===== src/rtl/rect_layer_ctrl.sv =====
// Four-rectangle overlay with double-buffered descriptors: writes land in a
// shadow set that is copied to the displayed set on the next v_sync falling edge.
module rect_layer_ctrl (
  input  logic       clk,
  input  logic       rst,
  input  logic       pix_clk,
  input  logic [9:0] pix_x,
  input  logic [8:0] pix_y,
  input  logic       v_sync,
  input  logic       wr_valid,
  output logic       wr_ready,
  input  logic [4:0] wr_addr,
  input  logic [9:0] wr_data,
  input  logic       commit_req,
  output logic       commit_done,
  output logic       r_out,
  output logic       g_out,
  output logic       b_out
);

  // state      | meaning
  // ST_IDLE    | accepting writes, waiting for commit_req
  // ST_PENDING | writes stalled, waiting for v_sync falling edge
  // ST_COMMIT  | one clk: shadow set copied to active set
  localparam logic [1:0] ST_IDLE    = 2'd0;
  localparam logic [1:0] ST_PENDING = 2'd1;
  localparam logic [1:0] ST_COMMIT  = 2'd2;

  logic [1:0] state, state_nxt;
  logic       vs_prev;
  logic       vs_fall;
  logic       wr_fire;
  logic [1:0] wr_idx;
  logic [2:0] wr_field;

  logic [9:0] sh_x0 [4];
  logic [9:0] sh_x1 [4];
  logic [8:0] sh_y0 [4];
  logic [8:0] sh_y1 [4];
  logic [3:0] sh_ctrl [4];
  logic [9:0] act_x0 [4];
  logic [9:0] act_x1 [4];
  logic [8:0] act_y0 [4];
  logic [8:0] act_y1 [4];
  logic [3:0] act_ctrl [4];

  logic [2:0] hit_rgb;

  assign vs_fall     = vs_prev & ~v_sync;
  assign wr_ready    = (state == ST_IDLE);
  assign commit_done = (state == ST_COMMIT);
  assign wr_fire     = wr_valid & wr_ready;
  assign wr_idx      = wr_addr[4:3];
  assign wr_field    = wr_addr[2:0];

  always_comb begin
    state_nxt = ST_IDLE;
    case (state)
      ST_IDLE:    state_nxt = commit_req ? ST_PENDING : ST_IDLE;
      ST_PENDING: state_nxt = vs_fall ? ST_COMMIT : ST_PENDING;
      ST_COMMIT:  state_nxt = ST_IDLE;
      default:    state_nxt = ST_IDLE;
    endcase
  end

  // Walk from highest index down so the lowest-index hit is the last writer.
  always_comb begin
    hit_rgb = 3'b000;
    for (int i = 3; i >= 0; i--) begin
      if (act_ctrl[i][3] &&
          pix_x >= act_x0[i] && pix_x < act_x1[i] &&
          pix_y >= act_y0[i] && pix_y < act_y1[i])
        hit_rgb = act_ctrl[i][2:0];
    end
  end

  always_ff @(posedge clk) begin
    if (rst) begin
      state   <= ST_IDLE;
      vs_prev <= 1'b1;
      r_out   <= 1'b0;
      g_out   <= 1'b0;
      b_out   <= 1'b0;
      for (int i = 0; i < 4; i++) begin
        sh_x0[i]    <= '0;
        sh_x1[i]    <= '0;
        sh_y0[i]    <= '0;
        sh_y1[i]    <= '0;
        sh_ctrl[i]  <= '0;
        act_x0[i]   <= '0;
        act_x1[i]   <= '0;
        act_y0[i]   <= '0;
        act_y1[i]   <= '0;
        act_ctrl[i] <= '0;
      end
    end else begin
      state   <= state_nxt;
      vs_prev <= v_sync;
      if (wr_fire) begin
        case (wr_field)
          3'd0:    sh_x0[wr_idx]   <= wr_data;
          3'd1:    sh_x1[wr_idx]   <= wr_data;
          3'd2:    sh_y0[wr_idx]   <= wr_data[8:0];
          3'd3:    sh_y1[wr_idx]   <= wr_data[8:0];
          3'd4:    sh_ctrl[wr_idx] <= wr_data[3:0];
          default: ;
        endcase
      end
      if (state == ST_COMMIT) begin
        for (int i = 0; i < 4; i++) begin
          act_x0[i]   <= sh_x0[i];
          act_x1[i]   <= sh_x1[i];
          act_y0[i]   <= sh_y0[i];
          act_y1[i]   <= sh_y1[i];
          act_ctrl[i] <= sh_ctrl[i];
        end
      end
      if (pix_clk) begin
        {r_out, g_out, b_out} <= hit_rgb;
      end
    end
  end

endmodule

===== config.mk =====
export PLATFORM = asap7
export DESIGN_NAME = rect_layer_ctrl
export DESIGN_NICKNAME = d
export VERILOG_FILES = /design/src/rtl/rect_layer_ctrl.sv
export SDC_FILE = /design/constraint.sdc
export NUM_CORES = 1
export LEC_CHECK = 0
export ABC_CLOCK_PERIOD_IN_PS = 500
export BUFFER_PORTS_ARGS = -buffer_cell BUFx2_ASAP7_75t_R
export CAP_MARGIN = 15
export CORE_MARGIN = 1.5
export CORE_UTILIZATION = 55
export CORNER = TC
export CTS_CLUSTER_SIZE = 14
export DETAILED_ROUTE_END_ITERATION = 7
export GPL_TIMING_DRIVEN = 1
export PLACE_DENSITY_LB_ADDON = 0.08
export SLEW_MARGIN = 20
export SYNTH_ARGS = -nofsm -noshare
export SYNTH_HDL_FRONTEND = slang
export SYNTH_SLANG_ARGS = --single-unit

===== constraint.sdc =====
# times in ps, capacitances in fF
create_clock -name clk -period 500 [get_ports clk]
set_clock_uncertainty 5 [all_clocks]
set_input_delay 25 -clock clk [delete_from_list [all_inputs] [get_ports clk]]
set_output_delay 25 -clock clk [all_outputs]
set_load 0.5 [all_outputs]

===== asap7_excerpts/config.mk =====
# Some lines of asap7/config.mk
# The design's config.mk overrides what is set with ?=.
export DONT_USE_CELLS          = *x1p*_ASAP7* *xp*_ASAP7*
export DONT_USE_CELLS          += SDF* ICG*
export PLACE_DENSITY ?= 0.60
export MIN_ROUTING_LAYER       ?= M2
export MIN_CLK_ROUTING_LAYER   ?= M4
export MAX_ROUTING_LAYER       ?= M7

===== asap7_excerpts/tech.lef =====
# Some lines of asap7/lef/asap7_tech_1x_201209.lef
LAYER M1
  TYPE ROUTING ;
  DIRECTION VERTICAL ;
  PITCH 0.036 ;
  WIDTH 0.018 ;
END M1
LAYER M2
  TYPE ROUTING ;
  DIRECTION HORIZONTAL ;
  WIDTH 0.018 ;
  PITCH 0.045 0.036 ;
END M2
LAYER M3
  TYPE ROUTING ;
  DIRECTION VERTICAL ;
  PITCH 0.036 ;
  WIDTH 0.018 ;
END M3
LAYER M4
  TYPE ROUTING ;
  DIRECTION HORIZONTAL ;
  PITCH 0.048 ;
  WIDTH 0.024 ;
END M4
LAYER M5
  TYPE ROUTING ;
  DIRECTION VERTICAL ;
  PITCH 0.048 ;
  WIDTH 0.024 ;
END M5
LAYER M6
  TYPE ROUTING ;
  DIRECTION HORIZONTAL ;
  PITCH 0.064 ;
  WIDTH 0.032 ;
END M6
LAYER M7
  TYPE ROUTING ;
  DIRECTION VERTICAL ;
  PITCH 0.064 ;
  WIDTH 0.032 ;
  TYPE ROUTING ;
  DIRECTION VERTICAL ;
END M7
# Some lines of asap7/lef/asap7sc7p5t_28_R_1x_220121a.lef
SITE asap7sc7p5t
  CLASS CORE ;
  SIZE 0.054 BY 0.270 ;
END asap7sc7p5t

===== asap7_excerpts/setRC.tcl =====
# Some lines of asap7/setRC.tcl
# kohm/um and fF/um, for estimates until the routed wires are extracted.
set_layer_rc -layer M2 -resistance 4.62311E-02 -capacitance 1.84542E-01
set_layer_rc -layer M3 -resistance 3.63251E-02 -capacitance 1.53955E-01
set_layer_rc -layer M4 -resistance 2.03083E-02 -capacitance 1.89434E-01
set_layer_rc -layer M5 -resistance 1.93005E-02 -capacitance 1.71593E-01
set_layer_rc -layer M6 -resistance 1.18619E-02 -capacitance 1.76146E-01
set_layer_rc -layer M7 -resistance 1.25311E-02 -capacitance 1.47030E-01
set_wire_rc -signal -resistance 3.23151E-02 -capacitance 1.73323E-01
set_wire_rc -clock -resistance 5.13971E-02 -capacitance 1.44549E-01

===== asap7_excerpts/cells.lib =====
/* Parts of the Liberty data used for synthesis and timing (excerpt, values as in the source). It
   holds, for a selection of cell families, the type with the most total area after synthesis of run
   1. It also covers part of the worst setup path after layout of run 1. Delay tables are given for
   some arcs of that path, cut to the rows and columns near its slews and loads. Further tables are
   examples, with their first few index points only. Units and nominal conditions, the same in each
   file, are given once. Everything else is left out. */
/* asap7/lib/NLDM/asap7sc7p5t_INVBUF_RVT_TT_nldm_220122.lib.gz */
library (asap7sc7p5t_INVBUF_RVT_TT_nldm_211120) {
  delay_model : table_lookup;
  capacitive_load_unit (1,ff);
  leakage_power_unit : "1pW";
  time_unit : "1ps";
  voltage_unit : "1V";
  nom_temperature : 25;
  nom_voltage : 0.7;
  operating_conditions (PVT_0P7V_25C) {
    process : 1;
    temperature : 25;
    voltage : 0.7;
  }
  lu_table_template (delay_template_7x7_x1) {
    variable_1 : input_net_transition;
    variable_2 : total_output_net_capacitance;
  }
  cell (BUFx2_ASAP7_75t_R) {
    area : 0.0729;
    leakage_power () {
      value : 136.426;
    }
    pin (Y) {
      direction : output;
      function : "A";
      timing () {
        related_pin : "A";
        timing_sense : positive_unate;
        timing_type : combinational;
        cell_fall (delay_template_7x7_x1) {
          index_1 ("20, 40");
          index_2 ("1.44, 2.88");
          values ( \
            "23.8343, 26.8191", \
            "30.2713, 33.4216" \
          );
        }
      }
    }
    pin (A) {
      direction : input;
      capacitance : 0.534279;
    }
  }
  cell (BUFx6f_ASAP7_75t_R) {
    area : 0.1458;
    pin (Y) {
      direction : output;
      function : "A";
      timing () {
        related_pin : "A";
        timing_sense : positive_unate;
        timing_type : combinational;
        cell_fall (delay_template_7x7_x1) {
          index_1 ("40, 80, 160");
          index_2 ("11.52, 23.04");
          values ( \
            "33.501, 40.2615", \
            "42.1747, 49.1103", \
            "54.0969, 61.3466" \
          );
        }
      }
    }
    pin (A) {
      direction : input;
      capacitance : 1.20287;
    }
  }
  cell (INVx1_ASAP7_75t_R) {
    area : 0.04374;
    leakage_power () {
      value : 51.1588;
    }
    pin (Y) {
      direction : output;
      function : "!A";
      timing () {
        related_pin : "A";
        timing_sense : negative_unate;
        timing_type : combinational;
        cell_fall (delay_template_7x7_x1) {
          index_1 ("20, 40, 80");
          index_2 ("2.88, 5.76, 11.52");
          values ( \
            "18.4017, 27.697, 46.399", \
            "24.5832, 35.049, 53.655", \
            "33.1966, 47.1425, 68.0362" \
          );
        }
      }
    }
    pin (A) {
      direction : input;
      capacitance : 0.619928;
    }
  }
  cell (INVx4_ASAP7_75t_R) {
    area : 0.08748;
    pin (Y) {
      direction : output;
      function : "!A";
      timing () {
        related_pin : "A";
        timing_sense : negative_unate;
        timing_type : combinational;
        cell_fall (delay_template_7x7_x1) {
          index_1 ("40, 80, 160");
          index_2 ("23.04, 46.08");
          values ( \
            "34.9901, 53.5655", \
            "46.9008, 68.0923", \
            "62.9161, 92.1205" \
          );
        }
      }
    }
    pin (A) {
      direction : input;
      capacitance : 2.33645;
    }
  }
}
/* asap7/lib/NLDM/asap7sc7p5t_OA_RVT_TT_nldm_211120.lib.gz */
library (asap7sc7p5t_OA_RVT_TT_nldm_211120) {
  power_lut_template (power_template_7x7_x1) {
    variable_1 : input_transition_time;
    variable_2 : total_output_net_capacitance;
  }
  cell (OA211x2_ASAP7_75t_R) {
    area : 0.11664;
    leakage_power () {
      value : 158.446;
    }
    pin (Y) {
      direction : output;
      function : "(A1 * B * C) + (A2 * B * C)";
      internal_power () {
        related_pin : "C";
        when : "(!A1 * A2 * B)";
        rise_power (power_template_7x7_x1) {
          index_1 ("5, 10");
          index_2 ("1.44, 2.88");
          values ( \
            "0.182451, 0.188444", \
            "0.18054, 0.186668" \
          );
        }
      }
    }
    pin (A1) {
      direction : input;
      capacitance : 0.488092;
    }
    pin (A2) {
      direction : input;
      capacitance : 0.516908;
    }
    pin (B) {
      direction : input;
      capacitance : 0.393812;
    }
    pin (C) {
      direction : input;
      capacitance : 0.404454;
    }
  }
}
/* asap7/lib/NLDM/asap7sc7p5t_SEQ_RVT_TT_nldm_220123.lib */
library (asap7sc7p5t_SEQ_RVT_TT_nldm_220123) {
  lu_table_template (delay_template_7x7) {
    variable_1 : input_net_transition;
    variable_2 : total_output_net_capacitance;
  }
  power_lut_template (passive_power_template_7x1) {
    variable_1 : input_transition_time;
  }
  cell (DFFHQNx1_ASAP7_75t_R) {
    area : 0.2916;
    leakage_power () {
      value : 229.737;
    }
    pin (QN) {
      direction : output;
      function : "IQN";
      timing () {
        related_pin : "CLK";
        timing_sense : non_unate;
        timing_type : rising_edge;
        cell_rise (delay_template_7x7) {
          index_1 ("10, 20");
          index_2 ("1.44, 2.88");
          values ( \
            "53.4897, 61.4278", \
            "56.7494, 64.6866" \
          );
        }
      }
    }
    pin (CLK) {
      direction : input;
      capacitance : 0.474736;
      internal_power () {
        when : "(!D * !QN)";
        fall_power (passive_power_template_7x1) {
          index_1 ("5, 10");
          values ( \
            "0.573837, 0.570405" \
          );
        }
      }
    }
    pin (D) {
      direction : input;
      capacitance : 0.558822;
    }
    ff (IQN,IQNN) {
      clocked_on : "CLK";
      next_state : "!D";
    }
  }
}
/* asap7/lib/NLDM/asap7sc7p5t_SIMPLE_RVT_TT_nldm_211120.lib.gz */
library (asap7sc7p5t_SIMPLE_RVT_TT_nldm_211120) {
  lu_table_template (delay_template_7x7_x1) {
    variable_1 : input_net_transition;
    variable_2 : total_output_net_capacitance;
  }
  cell (NAND2x1_ASAP7_75t_R) {
    area : 0.08748;
    leakage_power () {
      value : 91.2355;
    }
    pin (Y) {
      direction : output;
      function : "(!A) + (!B)";
      timing () {
        related_pin : "A";
        timing_sense : negative_unate;
        timing_type : combinational;
        cell_rise (delay_template_7x7_x1) {
          index_1 ("20, 40, 80, 160");
          index_2 ("2.88, 5.76");
          values ( \
            "24.5881, 36.0576", \
            "32.1452, 43.7216", \
            "43.9521, 58.3469", \
            "60.5689, 80.4883" \
          );
        }
      }
    }
    pin (A) {
      direction : input;
      capacitance : 0.990183;
    }
    pin (B) {
      direction : input;
      capacitance : 0.990331;
    }
  }
}

==> Cells and area after synthesis of run 1, for the excerpt's cell types <==
{ "synth_cells_by_type": {"columns": ["cell_type", "count", "area_um2"], "rows": [
  ["DFFHQNx1", 342, 99.727],
  ["OA211x2", 193, 22.512],
  ["NAND2x1", 199, 17.409],
  ["BUFx2", 149, 10.862],
  ["INVx1", 229, 10.016],
  ["types not in the excerpt (33)", 641, 71.675],
  ["total", 1753, 232.201]
]} }

==> Worst setup path after layout of run 1, arc by arc <==
With extracted wires. A load is pins plus wire; the timer also models wire resistance, so a delay can differ from the table's value at that load.
{ "layout_launch": {"path_type": "register to output", "launch_clock_arrival_ps": 101.2} }
{ "layout_arcs": {"columns": ["cell_type", "pins", "edges", "wire_delay_in_ps", "input_slew_ps", "fanout", "load_cap_fF", "arc_delay_ps"], "rows": [
  ["DFFHQNx1", "CLK -> QN", "rise -> rise", 0.0, 15.5, 4, 2.71, 62.2],
  ["INVx1", "A -> Y", "rise -> fall", 0.1, 36.0, 13, 9.67, 45.7],
  ["NAND2x1", "A -> Y", "fall -> rise", 0.6, 73.3, 3, 4.38, 49.1],
  ["INVx4", "A -> Y", "rise -> fall", 0.5, 58.6, 41, 40.46, 49.4],
  ["BUFx6f", "A -> Y", "fall -> fall", 15.4, 98.7, 25, 21.79, 48.9],
  ["BUFx2", "A -> Y", "fall -> fall", 4.8, 38.4, 1, 0.67, 28.0]
]} }
{ "layout_path_end": {"arrival_ps": 405.9, "required_time_ps": 470.0, "slack_ps": 64.1} }

==> impl_metrics.csv, run 1 <==
group,metric,value,unit
clock_tree,clock-sinks,342,
clock_tree,cts_buffers,42,
timing,grt_setup_unrepaired,"no",
floorplan,die_w,23.5,um
floorplan,io_pins,45,
layout,diodes,0,
routing,antenna_left,0,
synth,synthMostInstantiatedCell,"DFFHQNx1",
timing,fin_crit,436,ps
timing,finalSetupViolations,0,
floorplan,start_util,0.559,
global_routing,grt_max_degree,136,
timing,final_hold_viol_count,0,
routing,vias,15800,
critical_path,cp_data_required_time,470,ps
synth,synth_common_cells,"DFFHQNx1, INVx1, NAND2x1, OA211x2, BUFx2",
critical_path,arrival,406,ps
global_routing,grt-ovfl-total,0,
synth,synth_top_area_share,0.429,
critical_path,worstSetupPathType,"reg2out",
clock_tree,postCtsSetupRepairBufs,0,
synth,ys_warn_count,1,
clock_tree,hold_buffers,35,
clock_tree,cts_tree,"done",
global_routing,grt_pass1_vias,13700,
clock_tree,cts_resized,0,
placed_design,gp_congestion,0.572,
critical_path,crit_path_end_kind,"primary output",
timing,maxSlewHeadroom,0.211,
layout,drive_gt1_frac,0.349,
synth,netlist_instances,1753,
routing,drc,0,
pwr,vdd_drop_max,2510,uV
synth,syn_nets,1793,
routing,drt_iter0_markers,448,
routing,viasPerCell,8.19,
global_routing,grt_pass1_wl,7.42,mm
clock_tree,path_clk_slew,16,ps
clock_tree,htreeDepth,2,
placed_design,port_buffers,44,
placed_design,place_hpwl,3.01,mm
global_routing,track_usage,0.104,
layout,final_nets,1786,
synth,synthFlopType,"DFFHQNx1",
routing,routed_wirelength,4.93,mm
timing,drv_slew,0,
timing,finalSetupTns,0,ps
critical_path,worstSetupStartpointType,"flip-flop",
synth,yosysUniqueCellTypes,38,
synth,syn_avg_cell_area,0.132,sq um
critical_path,cp_max_fo,41,
floorplan,die_area,554,sq um
floorplan,die_y,23.5,um
synth,async_flop_share,0,
synth,synth_area,232,sq um
clock_tree,cts_root_buffer,"BUFx4",
timing,worst_pin_slew,252,ps
floorplan,core-area,416,sq um
routing,routedWlPerCell,2.56,um
pwr,power_density,6990,mW/mm^2
outcome,status,"completed",
flow_run,maxCapViolations,0,
floorplan,rows,75,
timing,finalCritPeriodShare,0.872,
synth,yosysSeqAreaShare,0.429,
min_path,min-delay-path-class,"in2reg",
synth,synth_seq_cells,342,
routing,first_pass_iters,4,
clock_tree,clk_path_buf_depth,3,
pwr,total_leakage_power,0.234,uW
layout,post-route-util,0.591,
synth,synth_largest_area_cell,"DFFHQNx1",
clock_tree,clock_latency,103,ps
layout,syn_to_final_growth,5.72,%
timing,fmax,2290,MHz
synth,ys_top_cells_by_area,"DFFHQNx1, OA211x2, NAND2x1",
-- placed cells by master (no fill, tap or decap), types with 6 or more instances in the layout --
master	instances
BUFx2	93
XOR2x2	21
OR2x2	20
DFFHQNx1	342
BUFx6f	6
AO21x1	94
BUFx4f	14
MAJx2	21
AOI21x1	6
AO221x1	16
OA211x2	193
AO32x1	66
BUFx8	37
OA31x2	7
BUFx3	11
NOR2x1	25
AND3x1	33
NAND2x1	199
OAI21x1	40
OR3x1	39
AND2x2	27
OAI22x1	9
OA22x2	24
INVx1	227
AO22x1	33
OR4x1	6
OA21x2	114
-- state kept, by name, summed over array words and instances (netlist names) --
signal and count:
state 2, r_out 1, act_x1 40, vs_prev 1, g_out 1, act_y0 36, sh_x1 40, sh_y1 36
act_y1 36, act_ctrl 16, sh_y0 36, b_out 1, sh_ctrl 16, sh_x0 40, act_x0 40
-- cell type report --
cell class | count | area, sq um
Sequential cell | 342 | 99.7
Timing Repair Buffer | 101 | 8.69
Fill cell | 2169 | 170
Clock inverter | 2 | 0.146
Inverter | 229 | 10.1
Multi-Input combinational cell | 1030 | 111
Clock buffer | 73 | 11.1
Tap cell | 150 | 4.37
-- kinds of logic after synthesis --
kind of cell | count (synthesis) | share of synthesized area
XOR/XNOR | 22 | 0.0152
adder cells (fa/ha/maj) | 21 | 0.0119
buffers and inverters | 381 | 0.0910
flip-flops | 342 | 0.429
AO/OA/AOI/OAI | 627 | 0.315
AND/OR/NAND/NOR | 360 | 0.137
-- layer usage --
metal	wire [um]	vias up	track usage
M1	-	6124	-
M2	2050	8773	0.262
M3	2260	789	0.199
M4	466	105	0.0201
M5	156	0	0.0269
M6	0	0	0
M7	0	-	0
-- metrics by stage --
step / instances / power, uW / hold slack [ps] / cell area [sq um] / setup slack (ps)
after floorplan: 1753 / 1000 / 28.2 / 232 / 143
after global placement: 1812 / 1030 / 48.9 / 231 / 107
after detailed placement: 1812 / 1030 / 49.0 / 231 / 105
after CTS: 1922 / 1720 / 0.250 / 244 / 66.2
after global routing: 1927 / 1760 / 0.279 / 245 / 47.7
final: 1927 / 1720 / 7.61 / 245 / 64.1
-- critical path, stage by stage, from the launching register on --
cell and delay [ps]:
DFFHQNx1 62, INVx1 46, NAND2x1 49, INVx4 49, BUFx6f 49, BUFx2 28
-- final timing paths --
path / startpoint / end / slack [ps] / depth (start not counted)
worst max-delay path: state[1] / commit_done / 64 / 5
worst min-delay path: wr_data[3] / sh_y0[0][3] / 8 / 3
worst max register to register: act_x0[1][2] / g_out / 106 / 8
worst min register to register: state[1] / state[0] / 58 / 1
-- power breakdown --
group	switching (uW)	internal (uW)
Combinational	86.9	68.0
Sequential	14.2	840
Clock	294	414
Total	395	1320
No activity file was read; power rests on OpenSTA's default activity.
==> inputs of run 2 (changes only) <==
- CORE_UTILIZATION: 55 -> 40
- SKIP_LAST_GASP: not set -> 1
==> run 2 against run 1 <==
Against the previous run: critical path type is now reg2reg; register-to-register slack lost 11 ps; via count shrank 1.1%; global-route usage shrank 1.8 points; wire length grew 9.6%; die area grew 32%; count of clock-buffer cells in the layout shrank 44; highest routed layer unchanged; first-iteration DRC count shrank 12%.
==> impl_metrics.csv, run 2 (synthesized netlist as in run 1, its figures left out) <==
group,metric,value,unit
routing,first_pass_iters,4,
critical_path,crit_path_end_kind,"flip-flop",
clock_tree,clock-sinks,342,
floorplan,io_pins,45,
timing,finalSetupTns,0,ps
placed_design,port_buffers,44,
layout,diodes,0,
min_path,worstHoldStart,"wr_data[0]",
global_routing,track_usage,0.0856,
floorplan,rows,88,
critical_path,path_cells,"OA222x2 > NOR3x1 > OA211x2 > OR5x1 > AO221x1 > OR4x1 > OR4x1 > OA211x2",
routing,drc,0,
placed_design,place_area,232,sq um
clock_tree,clock_latency,99,ps
timing,maxSlewHeadroom,0.334,
clock_tree,postCtsSetupRepairBufs,0,
routing,viasPerCell,8.17,
timing,finalSetupViolations,0,
timing,grt_setup_unrepaired,"no",
global_routing,grt-ovfl-total,0,
floorplan,core-area,571,sq um
timing,worst_pin_slew,213,ps
clock_tree,cts_tree,"done",
min_path,min-delay-path-class,"in2reg",
critical_path,rr_startpoint,"act_x0[1][2]",
timing,drv_slew,0,
floorplan,die_w,27.1,um
critical_path,reg2regPathDepth,8,
critical_path,crit_buf_inv,0,
min_path,whs_path_depth,3,
critical_path,worstSetupStartpointType,"flip-flop",
placed_design,gp_congestion,0.549,
routing,top_layer_used,"M5",
timing,post-route-worst-setup-slack,94.7,ps
layout,syn_to_final_growth,5.29,%
critical_path,arrival,485,ps
critical_path,timing.rr.end,"g_out",
layout,layout_common_cells,"DFFHQNx1, INVx1, NAND2x1, OA211x2, OA21x2",
layout,post-route-util,0.428,
placed_design,post-place-ws,94.6,ps
layout,fill_cells,2785,
min_path,hold_end,"sh_y0[2][0]",
routing,vias,15600,
routing,routedWlPerCell,2.83,um
global_routing,grt_max_degree,148,
clock_tree,path_clk_slew,17,ps
critical_path,cp_slowest_stage_delay,63,ps
floorplan,die_y,27.1,um
layout,fin_area,244,sq um
critical_path,cp_data_required_time,580,ps
clock_tree,cts_root_buffer,"BUFx8",
timing,fin_crit,405,ps
timing,finalCritPeriodShare,0.811,
clock_tree,cts_buffers,28,
layout,final_common_cell,"DFFHQNx1",
routing,drt_iter0_markers,396,
global_routing,grt_pass1_wl,7.95,mm
floorplan,die_area,734,sq um
global_routing,grt_pass1_vias,13500,
pwr,power_density,6910,mW/mm^2
layout,final_nets,1776,
floorplan,start_util,0.407,
clock_tree,clk_path_buf_depth,3,
timing,hold_ws,2.26,ps
critical_path,crit_family,"simple AND/OR/NAND/NOR gates",
routing,wl_m3,2.43,mm
routing,wl_m4,339,um
critical_path,r2r_slack,95,ps
critical_path,cp_slowest_cell,"DFFHQNx1",
routing,antenna_left,0,
flow_run,maxCapViolations,0,
layout,drive_gt1_frac,0.334,
placed_design,place_hpwl,3.28,mm
routing,routed_wirelength,5.41,mm
critical_path,cp_max_fo,4,
critical_path,worstSetupPathType,"reg2reg",
timing,final_hold_viol_count,0,
pwr,total_leakage_power,0.233,uW
pwr,vdd_drop_max,2620,uV
routing,m2Wirelength,2.54,mm
clock_tree,htreeDepth,1,
timing,fmax,2470,MHz
outcome,status,"completed",
==> run 2: cell count changes in the layout (fill, tap and decap cells not counted), sizes merged <==
cell,before,now
BUF,174,134
INV,231,229
CKINVDC,0,1
==> run 2: layout make-up <==
cell class	count	area [sq um]	share of cell area
tap	176	5.13	0.0210
multi-input combinational	1030	111	0.455
sequential	342	99.7	0.408
inverter	229	10.1	0.0413
clock buffer	29	8.86	0.0363
timing repair buffer	105	9.00	0.0368
clock inverter	1	0.321	0.00131
==> run 2: worst max path at each step <==
stage	depth (start not counted)	end	slack (ps)	startpoint
after floorplan	8	g_out	143	act_x0[1][2]
after global placement	9	g_out	101	pix_x[2]
after detailed placement	9	g_out	95	pix_x[2]
after CTS	8	g_out	99	act_x0[1][2]
after global routing	4	commit_done	86	state[1]
final	8	g_out	95	act_x0[1][2]
==> run 2: through the flow <==
step | instances | total power, uW
finish | 1912 | 1690
global route | 1912 | 1730
CTS | 1909 | 1700
detailed placement | 1842 | 1030
global placement | 1842 | 1030
floorplan | 1753 | 1000
==> run 2: what timing repair did <==
action | in CTS | in global routing
endpoints found under the hold margin | 151 | 1
hold buffers | 37 | 1
gates resized for setup | 0 | 0
==> run 2: power breakdown <==
part           leakage, uW  internal (uW)  total, uW  switching, uW
clock               0.0142            376        675            299
sequential          0.0751            843        857           14.1
combinational        0.143           68.9        157           88.0
total                0.233           1290       1690            401
==> run 2: worst reg2reg max path, stage delays in order, from the launching register on <==
cell and delay (ps):
DFFHQNx1 63, OA222x2 41, NOR3x1 18, OA211x2 35, OR5x1 52, AO221x1 34
OR4x1 61, OR4x1 48, OA211x2 36
==> run 2: metal layers <==
metal | up-vias | global-route usage
M1 | 6073 | -
M2 | 8871 | 0.227
M3 | 605 | 0.162
M4 | 75 | 0.0140
M5 | 0 | 0.0138
M6 | 0 | 0
M7 | - | 0
